===== src/rtl/ime_best_costx16_pkg.sv =====
// Shared constants for the IME large-partition cost path: partition cost widths, counts,
// MB partition mode codes and the end-of-window mode pick.
package ime_best_costx16_pkg;

  localparam int SAD8X16_LEN  = 15;
  localparam int SAD16X16_LEN = SAD8X16_LEN + 1;
  localparam int SAD8X16_NUM  = 2;
  localparam int SAD16X8_NUM  = 2;
  localparam int MV_LEN       = 7;

  localparam logic [1:0] MB_PART_16X16 = 2'd0;
  localparam logic [1:0] MB_PART_16X8  = 2'd1;
  localparam logic [1:0] MB_PART_8X16  = 2'd2;

  // Ties resolve toward the larger partition: 16x16 over 16x8 over 8x16.
  function automatic logic [1:0] pick_mb_part(input logic [SAD16X16_LEN-1:0] c16,
                                              input logic [SAD16X16_LEN-1:0] s168,
                                              input logic [SAD16X16_LEN-1:0] s816);
    logic [1:0] part;
    if (c16 <= s168 && c16 <= s816) part = MB_PART_16X16;
    else if (s168 <= s816)          part = MB_PART_16X8;
    else                            part = MB_PART_8X16;
    return part;
  endfunction

endpackage


===== src/rtl/ime_best_costx16_if.sv =====
// Candidate-in / best-out bundle between the IME cost stage and the best-cost tracker.
// Handshake: cost_v_i qualifies one candidate per cycle with no back-pressure; last_i counts
// only together with cost_v_i; done_o is a one-cycle pulse after which results hold until start_i.
interface ime_best_costx16_if #(
  parameter int L8  = ime_best_costx16_pkg::SAD8X16_LEN,
  parameter int L16 = ime_best_costx16_pkg::SAD16X16_LEN,
  parameter int MVL = ime_best_costx16_pkg::MV_LEN
);
  logic              start_i;
  logic              cost_v_i;
  logic              last_i;
  logic [MVL-1:0]    mv_x_i;
  logic [MVL-1:0]    mv_y_i;
  logic [2*L8-1:0]   cost8x16_i;
  logic [2*L8-1:0]   cost16x8_i;
  logic [L16-1:0]    cost16x16_i;
  logic              busy_o;
  logic              done_o;
  logic [1:0]        mb_part_o;
  logic [2*L8-1:0]   bcost8x16_o;
  logic [2*L8-1:0]   bcost16x8_o;
  logic [L16-1:0]    bcost16x16_o;
  logic [4*MVL-1:0]  bmv8x16_o;
  logic [4*MVL-1:0]  bmv16x8_o;
  logic [2*MVL-1:0]  bmv16x16_o;
  logic [1:0]        dbg_state_o;

  modport slave (
    input  start_i, cost_v_i, last_i, mv_x_i, mv_y_i, cost8x16_i, cost16x8_i, cost16x16_i,
    output busy_o, done_o, mb_part_o, bcost8x16_o, bcost16x8_o, bcost16x16_o,
           bmv8x16_o, bmv16x8_o, bmv16x16_o, dbg_state_o
  );

  modport master (
    output start_i, cost_v_i, last_i, mv_x_i, mv_y_i, cost8x16_i, cost16x8_i, cost16x16_i,
    input  busy_o, done_o, mb_part_o, bcost8x16_o, bcost16x8_o, bcost16x16_o,
           bmv8x16_o, bmv16x8_o, bmv16x16_o, dbg_state_o
  );

endinterface


===== src/rtl/ime_min_tracker.sv =====
// Running minimum of one partition cost with its MV; clear reloads all-ones so a candidate
// arriving on the clear cycle is still judged as the first of the window.
module ime_min_tracker #(
  parameter int W   = 15,
  parameter int MVL = 7
) (
  input  logic             clk,
  input  logic             rstn,
  input  logic             clr_i,
  input  logic             vld_i,
  input  logic [W-1:0]     cost_i,
  input  logic [2*MVL-1:0] mv_i,
  output logic [W-1:0]     best_cost_o,
  output logic [2*MVL-1:0] best_mv_o
);

  logic [W-1:0]     cost_q, cost_d, ref_cost;
  logic [2*MVL-1:0] mv_q, mv_d;

  always_comb begin
    ref_cost = clr_i ? '1 : cost_q;
    cost_d   = ref_cost;
    mv_d     = clr_i ? '0 : mv_q;
    // Strict compare: ties keep the earlier MV and an all-ones cost is never captured.
    if (vld_i && (cost_i < ref_cost)) begin
      cost_d = cost_i;
      mv_d   = mv_i;
    end
  end

  always_ff @(posedge clk or negedge rstn) begin
    if (!rstn) begin
      cost_q <= '0;
      mv_q   <= '0;
    end else begin
      cost_q <= cost_d;
      mv_q   <= mv_d;
    end
  end

  assign best_cost_o = cost_q;
  assign best_mv_o   = mv_q;

endmodule


===== src/rtl/ime_best_costx16.sv =====
// Tracks best cost/MV for the five large partitions over an MB search window, then picks
// the MB partition mode (16x16/16x8/8x16) one cycle after the last candidate.
module ime_best_costx16
  import ime_best_costx16_pkg::*;
(
  input  logic             clk,
  input  logic             rstn,
  ime_best_costx16_if.slave bus
);

  localparam int L8  = SAD8X16_LEN;
  localparam int L16 = SAD16X16_LEN;
  localparam int MVL = MV_LEN;

  typedef enum logic [1:0] {
    ST_IDLE   = 2'd0,
    ST_SEARCH = 2'd1,
    ST_DECIDE = 2'd2,
    ST_DONE   = 2'd3
  } state_e;

  state_e           state_q, state_d;
  logic [1:0]       mb_part_q, mb_part_d;
  logic             cand_v;
  logic [2*MVL-1:0] cand_mv;
  logic [2*L8-1:0]  bc8x16, bc16x8;
  logic [L16-1:0]   bc16x16;
  logic [4*MVL-1:0] bmv8x16, bmv16x8;
  logic [2*MVL-1:0] bmv16x16;
  logic [L16-1:0]   s168, s816;

  // A candidate on the start cycle belongs to the new window, whatever state we were in.
  assign cand_v  = bus.cost_v_i & (bus.start_i | (state_q == ST_SEARCH));
  assign cand_mv = {bus.mv_y_i, bus.mv_x_i};

  for (genvar g = 0; g < SAD8X16_NUM; g++) begin : g_8x16
    ime_min_tracker #(.W(L8), .MVL(MVL)) u_trk (
      .clk         (clk),
      .rstn        (rstn),
      .clr_i       (bus.start_i),
      .vld_i       (cand_v),
      .cost_i      (bus.cost8x16_i[g*L8 +: L8]),
      .mv_i        (cand_mv),
      .best_cost_o (bc8x16[g*L8 +: L8]),
      .best_mv_o   (bmv8x16[g*2*MVL +: 2*MVL])
    );
  end

  for (genvar g = 0; g < SAD16X8_NUM; g++) begin : g_16x8
    ime_min_tracker #(.W(L8), .MVL(MVL)) u_trk (
      .clk         (clk),
      .rstn        (rstn),
      .clr_i       (bus.start_i),
      .vld_i       (cand_v),
      .cost_i      (bus.cost16x8_i[g*L8 +: L8]),
      .mv_i        (cand_mv),
      .best_cost_o (bc16x8[g*L8 +: L8]),
      .best_mv_o   (bmv16x8[g*2*MVL +: 2*MVL])
    );
  end

  ime_min_tracker #(.W(L16), .MVL(MVL)) u_trk_16x16 (
    .clk         (clk),
    .rstn        (rstn),
    .clr_i       (bus.start_i),
    .vld_i       (cand_v),
    .cost_i      (bus.cost16x16_i),
    .mv_i        (cand_mv),
    .best_cost_o (bc16x16),
    .best_mv_o   (bmv16x16)
  );

  // Two L8 costs summed into L8+1 bits cannot overflow.
  assign s168 = {1'b0, bc16x8[L8-1:0]} + {1'b0, bc16x8[2*L8-1:L8]};
  assign s816 = {1'b0, bc8x16[L8-1:0]} + {1'b0, bc8x16[2*L8-1:L8]};

  always_comb begin
    state_d   = state_q;
    mb_part_d = mb_part_q;
    if (bus.start_i) begin
      state_d = ST_SEARCH;
    end else begin
      case (state_q)
        ST_IDLE:   state_d = ST_IDLE;
        ST_SEARCH: if (bus.cost_v_i && bus.last_i) state_d = ST_DECIDE;
        ST_DECIDE: begin
          state_d   = ST_DONE;
          mb_part_d = pick_mb_part(bc16x16, s168, s816);
        end
        ST_DONE:   state_d = ST_IDLE;
        default:   state_d = ST_IDLE;
      endcase
    end
  end

  always_ff @(posedge clk or negedge rstn) begin
    if (!rstn) begin
      state_q   <= ST_IDLE;
      mb_part_q <= MB_PART_16X16;
    end else begin
      state_q   <= state_d;
      mb_part_q <= mb_part_d;
    end
  end

  assign bus.busy_o       = (state_q == ST_SEARCH) | (state_q == ST_DECIDE);
  assign bus.done_o       = (state_q == ST_DONE);
  assign bus.mb_part_o    = mb_part_q;
  assign bus.bcost8x16_o  = bc8x16;
  assign bus.bcost16x8_o  = bc16x8;
  assign bus.bcost16x16_o = bc16x16;
  assign bus.bmv8x16_o    = bmv8x16;
  assign bus.bmv16x8_o    = bmv16x8;
  assign bus.bmv16x16_o   = bmv16x16;
  assign bus.dbg_state_o  = state_q;

endmodule


===== src/flat_wrapper.sv =====
// flat-port wrapper written by rule: the top's interface ports become plain ports
module ime_best_costx16_flat import ime_best_costx16_pkg::*;
  (clk, rstn, bus_start_i, bus_cost_v_i, bus_last_i, bus_mv_x_i, bus_mv_y_i, bus_cost8x16_i, bus_cost16x8_i, bus_cost16x16_i, bus_busy_o, bus_done_o, bus_mb_part_o, bus_bcost8x16_o, bus_bcost16x8_o, bus_bcost16x16_o, bus_bmv8x16_o, bus_bmv16x8_o, bus_bmv16x16_o, bus_dbg_state_o);
  ime_best_costx16_if bus_i ();
  input  logic clk;
  input  logic rstn;
  input wire logic [$bits(bus_i.start_i)-1:0] bus_start_i;
  input wire logic [$bits(bus_i.cost_v_i)-1:0] bus_cost_v_i;
  input wire logic [$bits(bus_i.last_i)-1:0] bus_last_i;
  input wire logic [$bits(bus_i.mv_x_i)-1:0] bus_mv_x_i;
  input wire logic [$bits(bus_i.mv_y_i)-1:0] bus_mv_y_i;
  input wire logic [$bits(bus_i.cost8x16_i)-1:0] bus_cost8x16_i;
  input wire logic [$bits(bus_i.cost16x8_i)-1:0] bus_cost16x8_i;
  input wire logic [$bits(bus_i.cost16x16_i)-1:0] bus_cost16x16_i;
  output wire logic [$bits(bus_i.busy_o)-1:0] bus_busy_o;
  output wire logic [$bits(bus_i.done_o)-1:0] bus_done_o;
  output wire logic [$bits(bus_i.mb_part_o)-1:0] bus_mb_part_o;
  output wire logic [$bits(bus_i.bcost8x16_o)-1:0] bus_bcost8x16_o;
  output wire logic [$bits(bus_i.bcost16x8_o)-1:0] bus_bcost16x8_o;
  output wire logic [$bits(bus_i.bcost16x16_o)-1:0] bus_bcost16x16_o;
  output wire logic [$bits(bus_i.bmv8x16_o)-1:0] bus_bmv8x16_o;
  output wire logic [$bits(bus_i.bmv16x8_o)-1:0] bus_bmv16x8_o;
  output wire logic [$bits(bus_i.bmv16x16_o)-1:0] bus_bmv16x16_o;
  output wire logic [$bits(bus_i.dbg_state_o)-1:0] bus_dbg_state_o;
  assign bus_i.start_i = bus_start_i;
  assign bus_i.cost_v_i = bus_cost_v_i;
  assign bus_i.last_i = bus_last_i;
  assign bus_i.mv_x_i = bus_mv_x_i;
  assign bus_i.mv_y_i = bus_mv_y_i;
  assign bus_i.cost8x16_i = bus_cost8x16_i;
  assign bus_i.cost16x8_i = bus_cost16x8_i;
  assign bus_i.cost16x16_i = bus_cost16x16_i;
  assign bus_busy_o = bus_i.busy_o;
  assign bus_done_o = bus_i.done_o;
  assign bus_mb_part_o = bus_i.mb_part_o;
  assign bus_bcost8x16_o = bus_i.bcost8x16_o;
  assign bus_bcost16x8_o = bus_i.bcost16x8_o;
  assign bus_bcost16x16_o = bus_i.bcost16x16_o;
  assign bus_bmv8x16_o = bus_i.bmv8x16_o;
  assign bus_bmv16x8_o = bus_i.bmv16x8_o;
  assign bus_bmv16x16_o = bus_i.bmv16x16_o;
  assign bus_dbg_state_o = bus_i.dbg_state_o;
  ime_best_costx16 u_core (.clk(clk), .rstn(rstn), .bus(bus_i));
endmodule

===== config.mk =====
export PLATFORM = asap7
export DESIGN_NAME = ime_best_costx16_flat
export DESIGN_NICKNAME = d
export VERILOG_FILES = /design/src/rtl/ime_best_costx16_pkg.sv /design/src/rtl/ime_best_costx16_if.sv /design/src/rtl/ime_min_tracker.sv /design/src/rtl/ime_best_costx16.sv /design/src/flat_wrapper.sv
export SDC_FILE = /design/constraint.sdc
export NUM_CORES = 1
export LEC_CHECK = 0
export BUFFER_PORTS_ARGS = -buffer_cell BUFx2_ASAP7_75t_R
export CAP_MARGIN = 20
export CORE_ASPECT_RATIO = 0.6
export CORE_MARGIN = 2
export CORE_UTILIZATION = 35
export CORNER = BC
export CTS_BUF_LIST = BUFx16f_ASAP7_75t_R
export CTS_CLUSTER_DIAMETER = 10
export DETAILED_ROUTE_END_ITERATION = 10
export HOLD_SLACK_MARGIN = 6.0
export PLACE_DENSITY = 0.52
export SETUP_SLACK_MARGIN = 2.0
export SYNTH_ARGS = -nofsm -noshare
export SYNTH_HDL_FRONTEND = slang
export SYNTH_SLANG_ARGS = --single-unit

===== constraint.sdc =====
# times in ps, capacitances in fF
create_clock -name clk -period 485 [get_ports clk]
set_input_delay 97 -clock clk [delete_from_list [all_inputs] [get_ports clk]]
set_output_delay 97 -clock clk [all_outputs]
set_load 0.5 [all_outputs]

# After elaboration in Yosys (flattened, before gate mapping)
# Index checks and enable logic that the tools add are counted.
# Widths: inputs -> output; s select.
[op_classes] addsub=2 n_lt_le_gt_ge=8 n_eq_ne=4 muxes=21 bitwise=4 reduce_logical=15
[op_table] operator="$mux 15" n=8
[op_table] operator="$mux 14" n=6
[op_table] operator="$lt 15x15->1" n=4
[op_table] operator="$le 16x16->1" n=3
[op_table] operator="$add 15x15->16" n=2
[op_table] operator="$mux 16" n=2
[op_table] operator="$lt 16x16->1" n=1
[op_table] operator="$reduce_bool 2->1" n=5
[op_table] operator="$mux 2" n=4
[op_table] operator="$logic_and 1x1->1" n=7
[op_table] operator="$pmux 2 s3" n=1
[op_table] operator="$eq 2x2->1 const B" n=2
[op_table] operator="$ne 3x3->1 const B" n=1
[op_table] operator="$eq 2x1->1 const B" n=1
[op_table] operator="$logic_not 2->1" n=1
[op_table] operator="$or 1x1->1" n=2
[op_table] operator="$reduce_and 2->1" n=1
[op_table] operator="$reduce_or 2->1" n=1
[op_table] operator="$and 1x1->1" n=1
[op_table] operator="$not 1->1" n=1
[totals] register_bits=150 in_bits=95 output_inout_bits=152 wordCells=66

# Logic depth before layout (Yosys ltp)
# Gate-level depths: netlist of run 1.
[logic_depth] depth_word=5 depth_mapped=15 ltp_nobuf=13

# Hierarchy
# Synthesis of run 1 repeated with hierarchy kept, for this count alone.
[unflattened] cells_unflattened=1489 area_unflattened_um2=195.649
[by_module_without_submodules] mod="ime_min_tracker (u_core.g_16x8[0].u_trk ...)" n_inst=3 cells_each=217 area_each_um2=29.073 seq_area_each_um2=10.993
[by_module_without_submodules] mod="ime_best_costx16" n_inst=1 cells_each=401 area_each_um2=49.776 seq_area_each_um2=1.516
[by_module_without_submodules] mod="ime_min_tracker (u_core.g_8x16[0].u_trk)" n_inst=1 cells_each=217 area_each_um2=29.612 seq_area_each_um2=10.993
[by_module_without_submodules] mod="ime_min_tracker (u_core.u_trk_16x16)" n_inst=1 cells_each=220 area_each_um2=29.043 seq_area_each_um2=11.372

# Worst setup path before layout of run 1
# OpenSTA, ideal clock, no wires.
[synth_timing] path_kind="input to register" startpoint="input port bus_start_i" endpoint="register u_core.g_8x16[0].u_trk.cost_q[10]" setup_time_ps=14.7 arrival_ps=366.8 required_ps=470.3 slack_ps=103.5 cell_stages=14 n_path_buf=5 path_cell_list="INVx1 BUFx2 BUFx2 BUFx2 AND2x2 OA222x2 OA211x2 OAI21x1 AO22x1 AO21x1 BUFx2 BUFx2 AO21x1 OA21x2"
[synth_between] elab_chain_cells=4 word_cells_on_any_way=6 classes_between="order compare: 1; mux: 2; bitwise: 2; reduce/logical: 1"
[synth_rtl] element="from (decl)" line="flat_wrapper.sv:7" text="input wire logic [$bits(bus_i.start_i)-1:0] bus_start_i;"
[synth_rtl] element="$mux 15 or $or 1x1->1 (tied branches)" line="ime_min_tracker.sv:21, ime_best_costx16.sv:33"
[synth_rtl] element="$lt 15x15->1 or $and 1x1->1 (tied branches)" line="ime_min_tracker.sv:25, ime_best_costx16.sv:33"
[synth_rtl] element="$logic_and 1x1->1" line="ime_min_tracker.sv:25" text="if (vld_i && (cost_i < ref_cost)) begin"
[synth_rtl] element="$mux 15 *" line="ime_min_tracker.sv:25"
[synth_rtl] element="via u_core.g_8x16[0].u_trk.cost_d[10]" line="ime_min_tracker.sv:17" text="logic [W-1:0] cost_q, cost_d, ref_cost;"
[synth_rtl] element="to (signal assigned)" line="ime_min_tracker.sv:36" text="cost_q <= cost_d;"
[synth_rtl] element="to (decl)" line="ime_min_tracker.sv:17"
# The timed path passes the listed nets; every way through them passes the cells marked *.
# A chain may end at the register's enable or synchronous reset.

# Final worst setup path of run 1
[layout_timing] startpoint="register u_core.g_16x8[1].u_trk.cost_q[0]" endpoint="register u_core.mb_part_q[1], in the netlist u_core.bus.mb_part_o[1]"
[layout_between] elab_chain_cells=4 word_cells_on_any_way=6 classes_between="add/sub: 1; order compare: 2; mux: 2; reduce/logical: 1"
[layout_rtl] element="from (decl)" line="ime_min_tracker.sv:17"
[layout_rtl] element="from (signal assigned)" line="ime_min_tracker.sv:36"
[layout_rtl] element="$add 15x15->16 *" line="ime_best_costx16.sv:74" text="assign s168 = {1'b0, bc16x8[L8-1:0]} + {1'b0, bc16x8[2*L8-1:L8]};"
[layout_rtl] element="$le 16x16->1, on equally long branches" line="ime_best_costx16_pkg.sv:21, ime_best_costx16_pkg.sv:20"
[layout_rtl] element="$mux 2 or $logic_and 1x1->1 (tied branches)" line="ime_best_costx16_pkg.sv:21, ime_best_costx16_pkg.sv:20"
[layout_rtl] element="$mux 2 *" line="ime_best_costx16_pkg.sv:20" text="if (c16 <= s168 && c16 <= s816) part = MB_PART_16X16;"
[layout_rtl] element="to (signal assigned)" line="ime_best_costx16.sv:102" text="mb_part_q <= mb_part_d;"
[layout_rtl] element="to (decl)" line="ime_best_costx16.sv:23" text="logic [1:0] mb_part_q, mb_part_d;"
# Every way passes the cells marked *; elsewhere a longest branch is shown, timed or not.

==> results.tsv, run 1 <==
stage	metric	value	unit
final_layout	diodes	0	
routing	viasPerCell	7.73	
final_layout	fin_nets	1813	
worst_hold_path	hp-class	in2reg	
global_routing	grt_max_degree	61	
global_routing	grt_pass1_wl	7710	um
floorplanning	floorplan.initialDensity	0.355	
cts	clock-sinks	150	
floorplanning	die_h	21.8	um
worst_setup_path	worstPathRequired	526	ps
cts	clkSlewWorstSetupHoldPaths	13	ps
sta	grt_setup_unrepaired	no	
final_layout	syn_to_final_growth	16.4	%
synth	syn_inst	1394	
sta	tns	0	ps
routing	first_pass_iters	4	
cts	cts_tree	done	
sta	setup_viol	0	
pwr	netSwitchingFraction	0.372	
synth	avgSynthCellArea	0.132	um^2
synth	yosys.cell_count.top_type	INVx1	
cts	clock_latency	67	ps
floorplanning	ios	247	
cts	clk_root_buffer_cell	BUFx16f	
pwr	power_density	10000	nW/um^2
worst_setup_path	crit_type	reg2reg	
routing	drt-wirelength-per-cell	2.81	um
pwr	ir_worst_vdd	0.00537	V
synth	synth.top_cells.by_count	186 x INVx1, 150 x DFFASRHQNx1, 138 x OA21x2	
pwr	p_clk_frac	0.279	
pwr	power	0.00214	W
synth	synth_top_cell_area_share	0.309	
sta	clock_skew	23.4	ps
worst_setup_path	cp-start-kind	flop	
worst_setup_path	crit_path_end_kind	flop	
routing	ant_nets	0	
sta	hold_viol	0	
placed_design	io_buffers	246	
pwr	p_switching	0.000798	W
global_routing	gr-total-overflow	0	
synth	synth.area.top_cells	DFFASRHQNx1 31%, OA21x2 7.7%, XNOR2x2 5.1%, AO21x1 4.6%, INVx1 4.4%	
synth	yosys_register_bits	150	
status	status	completed	
synth	yosys_warnings	1	
sta	slew_headroom	0.514	
routing	remaining_drc_errors	0	
global_routing	first_global_vias	12732	
worst_setup_path	cp_max_fo	8	
floorplanning	dieArea	731	um^2
sta	period_share	0.836	
worst_setup_path	r2r_cells	12	
cts	numCtsBuffers	17	
placed_design	dp_hpwl	4120	um
sta	max_freq	2470	MHz
pwr	p_seq_frac	0.266	
sta	slew_violations	0	
pwr	internal_power	0.00135	W
sta	min_period	406	ps
routing	via_count	14633	
cts	postCtsHoldBufs	0	
routing	drt_iter0_markers	430	
final_layout	utilization	0.414	
synth	synthDistinctLibCells	51	
global_routing	top_usage_layer	M2	
placed_design	place_congestion	0.584	
routing	drt_wl_total	5320	um
global_routing	grt_util_m4	0.0325	
global_routing	m3_usage	0.145	
flow_run	cap_violations	0	
pwr	combPwrFrac	0.455	
synth	synth_area_leader_cell	DFFASRHQNx1	
synth	async_reset_ff_frac	1.00	
final_layout	drive_gt1_frac	0.436	
global_routing	grt_usage	0.0850	
cts	cts_max_path_buffers	2	
worst_hold_path	hold_depth	2	
floorplanning	num_rows	65	
sta	worstMarginPinSlew	155	ps
pwr	leakagePower	122	nW
synth	synth-seq-area-share	0.309	
cts	postCtsSetupRepairBufs	0	
global_routing	m2_usage	0.212	
cts	htreeDepth	4	
cts	postCtsResizedCells	0	
floorplanning	core_area	517	um^2
synth	syn_area	184	um^2
synth	yosys_most_used_dff	DFFASRHQNx1	
floorplanning	die_w	33.6	um
worst_setup_path	arrival	447	ps
[layer usage]
| metal | wire, um | vias up |
|---|---|---|
| M4 | 522 | 204 |
| M7 | 0 | - |
| M1 | - | 5278 |
| M6 | 0 | 0 |
| M3 | 2260 | 843 |
| M5 | 285 | 2 |
| M2 | 2250 | 8306 |
[registers in the layout, indices dropped and copies added (netlist names)]
register	cells
u_core.g_8x16.u_trk.best_mv_o	28
u_core.bus.dbg_state_o	2
u_core.u_trk_16x16.best_mv_o	14
u_core.bus.mb_part_o	2
u_core.u_trk_16x16.best_cost_o	16
u_core.g_16x8.u_trk.best_cost_o	30
u_core.g_16x8.u_trk.best_mv_o	28
u_core.g_8x16.u_trk.best_cost_o	30
[stage by stage]
stage / instances / hold WS [ps] / cell area (um^2) / worst slack [ps]
after floorplan: 1543 / 48.0 / 190 / 104
after global placement: 1860 / 49.3 / 206 / 50.1
after detailed placement: 1860 / 49.3 / 206 / 46.2
after CTS: 1892 / 49.6 / 214 / 96.2
after global routing: 1892 / 40.8 / 214 / 66.3
final: 1892 / 45.8 / 214 / 79.3
[final timing paths]
path	from	end	slack (ps)
setup / recovery	u_core.g_16x8[1].u_trk.best_cost_o[0]	u_core.bus.mb_part_o[1]	79
hold / removal	bus_cost16x8_i[0]	u_core.g_16x8[0].u_trk.best_cost_o[0]	46
setup reg to reg	u_core.g_16x8[1].u_trk.best_cost_o[0]	u_core.bus.mb_part_o[1]	79
hold reg to reg	u_core.u_trk_16x16.best_mv_o[7]	u_core.u_trk_16x16.best_mv_o[7]	49
max in group asynchronous	rstn	u_core.g_16x8[0].u_trk.best_mv_o[1]	325
min in group asynchronous	rstn	u_core.g_8x16[1].u_trk.best_cost_o[12]	55
[placed cells by master (no fill, tap or decap), types with 48 or more instances in the layout]
cell type	n
AND2x2	50
DFFASRHQNx1	150
OA21x2	138
NAND2x1	53
OA211x2	50
XNOR2x2	59
INVx1	185
TIEHIx1	150
BUFx2	245
AO21x1	97
OAI21x1	59
NOR2x1	48
[power by group through the flow]
| stage | logic (W) | clock network (W) | registers, W |
|---|---|---|---|
| after global placement | 0.000973 | 0 | 0.000577 |
| final | 0.000975 | 0.000599 | 0.000570 |
| after floorplan | 0.000858 | 0 | 0.000519 |
| after CTS | 0.000980 | 0.000601 | 0.000570 |
| after global routing | 0.00102 | 0.000626 | 0.000576 |
| after detailed placement | 0.000977 | 0 | 0.000578 |
[critical path: stages, from the launching register on]
cell and delay [ps]:
DFFASRHQNx1 65, OR2x2 27, FAx1 23, AO21x1 28, AO32x1 29, AO221x1 25
XNOR2x2 27, XNOR2x2 28, OR4x1 32, OR5x1 33, OR3x1 26, OA21x2 15
AO21x2 17
[cells by family after synthesis]
group                      after synthesis  share of synthesized area
buffers and inverters                  303                     0.0962
other                                    1                   0.000238
adders and majority gates               43                     0.0315
xor gates and xnor gates               102                     0.0892
AOI/OAI and AO/OA                      479                      0.302
and+or+nand+nor                        316                      0.172
DFF                                    150                      0.309
[cell type report]
class / count / area [um^2]
timing repair buffer: 270 / 20.5
fill: 2673 / 303
inverter: 187 / 8.22
clock inverter: 15 / 2.46
sequential: 150 / 56.9
clock buffer: 17 / 5.45
multi-input combinational: 940 / 109
tap: 163 / 4.75
tie: 150 / 6.56
Note: power is estimated with default switching activity, not from simulation.
==> run 2: changes to the inputs <==
==> constraint.sdc (replaced) <==
# times in ps, capacitances in fF
create_clock -name clk -period 380 [get_ports clk]
set_input_delay 76 -clock clk [delete_from_list [all_inputs] [get_ports clk]]
set_output_delay 76 -clock clk [all_outputs]
set_load 0.5 [all_outputs]
==> results.tsv, run 2 (synthesized netlist as in run 1, its figures left out) <==
stage	metric	value	unit
sta	hold_viol	0	
routing	ant_nets	0	
sta	setup_viol	0	
cts	cts_tree	done	
status	status	completed	
final_layout	utilization	0.425	
routing	drt_wl_total	5380	um
placed_design	dpl_cell_area	212	um^2
final_layout	final_cell_mix	245 x BUFx2, 186 x INVx1, 150 x DFFASRHQNx1, 150 x TIEHIx1, 138 x OA21x2	
routing	via_count	15005	
placed_design	place_congestion	0.581	
cts	clock-sinks	150	
floorplanning	num_rows	65	
final_layout	fin_area	220	um^2
placed_design	io_buffers	246	
cts	numCtsBuffers	17	
cts	clkSlewWorstSetupHoldPaths	11	ps
pwr	leakagePower	128	nW
routing	first_pass_iters	4	
global_routing	first_global_vias	13049	
worst_setup_path	cp_max_fo	4	
floorplanning	ios	247	
sta	min_period	367	ps
sta	tns	0	ps
placed_design	place_inst	1924	
routing	drt_iter0_markers	315	
sta	grt_setup_unrepaired	no	
cts	cts_max_path_buffers	2	
cts	clock_latency	56	ps
sta	clock_skew	11.5	ps
sta	worstMarginPinSlew	146	ps
global_routing	grt_usage	0.0863	
routing	drt-wirelength-per-cell	2.74	um
floorplanning	die_w	33.6	um
sta	slew_violations	0	
final_layout	mostFrequentLayoutCell	BUFx2	
worst_setup_path	worstPathRequired	414	ps
worst_setup_path	crit_path_end_kind	flop	
worst_hold_path	hp-class	in2reg	
worst_setup_path	crit_type	reg2reg	
final_layout	fin_nets	1883	
global_routing	grt_max_degree	44	
global_routing	gr-total-overflow	0	
floorplanning	die_h	21.8	um
flow_run	cap_violations	0	
routing	viasPerCell	7.65	
cts	htreeDepth	4	
sta	period_share	0.965	
cts	postCtsHoldBufs	0	
sta	max_freq	2730	MHz
sta	holdWs	36.3	ps
final_layout	drive_gt1_frac	0.457	
pwr	ir_worst_vdd	0.00613	V
sta	slew_headroom	0.544	
cts	clk_root_buffer_cell	BUFx16f	
floorplanning	dieArea	731	um^2
final_layout	n_fill_cell	2689	
floorplanning	floorplan.initialDensity	0.355	
placed_design	dp_hpwl	4300	um
worst_setup_path	cp-start-kind	flop	
routing	remaining_drc_errors	0	
final_layout	diodes	0	
worst_setup_path	arrival	400	ps
pwr	power_density	12500	nW/um^2
final_layout	syn_to_final_growth	19.7	%
global_routing	grt_pass1_wl	7790	um
floorplanning	core_area	517	um^2
final_layout	layout.cells.non_filler	1962	
-- run 2: cell type report --
cell class | count | area [um^2] | area share
Inverter | 187 | 8.22 | 0.0374
Timing Repair Buffer | 340 | 27.2 | 0.124
Clock buffer | 17 | 5.45 | 0.0248
Sequential cell | 150 | 56.9 | 0.258
Multi-Input combinational cell | 940 | 109 | 0.497
Tie cell | 150 | 6.56 | 0.0298
Tap cell | 163 | 4.75 | 0.0216
Clock inverter | 15 | 1.69 | 0.00769
-- run 2: stage by stage --
stage | power [W] | setup WS [ps]
2_1_floorplan | 0.00176 | 19.5
3_3_place_gp | 0.00202 | 5.71
3_5_place_dp | 0.00203 | 4.20
4_1_cts | 0.00277 | 12.7
5_1_grt | 0.00286 | 4.29
6_report | 0.00276 | 13.5
-- run 2: power breakdown --
part	total [W]	switching, W	leakage, nW	internal, W
sequential	0.000692	0.0000910	18.0	0.000601
clock	0.000739	0.000307	6.47	0.000432
combinational	0.00133	0.000621	103	0.000709
total	0.00276	0.00102	128	0.00174
-- run 2: routing by layer --
layer / share of wire / routed length (um) / track usage
M4: 0.10 / 557 / 0.0352
M7: 0 / 0 / 0
M6: 0.00056 / 3 / 0
M2: 0.42 / 2260 / 0.212
M3: 0.43 / 2300 / 0.150
M5: 0.047 / 254 / 0.0291
-- run 2: worst max-delay path, stage by stage, from the launching register on --
cell and delay [ps]:
DFFASRHQNx1 43, INVx1 17, FAx1 21, MAJx2 26
MAJx2 25, OA211x2 30, AO21x1 19, XOR2x2 32
XNOR2x2 27, OR4x1 35, AOI21x1 13, AO211x2 19
AO32x1 21, AO21x2 17
-- run 2: path summary, 6_finish.rpt --
path	endpoint	cells after the start	slack, ps	start
worst max-delay path	u_core.bus.mb_part_o[1]	13	13	u_core.g_8x16[0].u_trk.best_cost_o[1]
worst min register to register	u_core.g_16x8[1].u_trk.best_mv_o[11]	2	49	u_core.g_16x8[1].u_trk.best_mv_o[11]
min in group asynchronous	u_core.u_trk_16x16.best_cost_o[4]	1	41	rstn
worst max register to register	u_core.bus.mb_part_o[1]	13	13	u_core.g_8x16[0].u_trk.best_cost_o[1]
worst min-delay path	u_core.g_16x8[1].u_trk.best_cost_o[4]	2	36	bus_cost16x8_i[19]
max in group asynchronous	u_core.g_16x8[1].u_trk.best_mv_o[6]	2	251	rstn
-- run 2: timing repair --
| action | 4_1_cts | 5_1_grt |
|---|---|---|
| endpoints found under the setup margin | 0 | 2 |
| endpoints found under the hold margin | 0 | 0 |
| resized for setup | 0 | 0 |
| setup buffers | 0 | 6 |
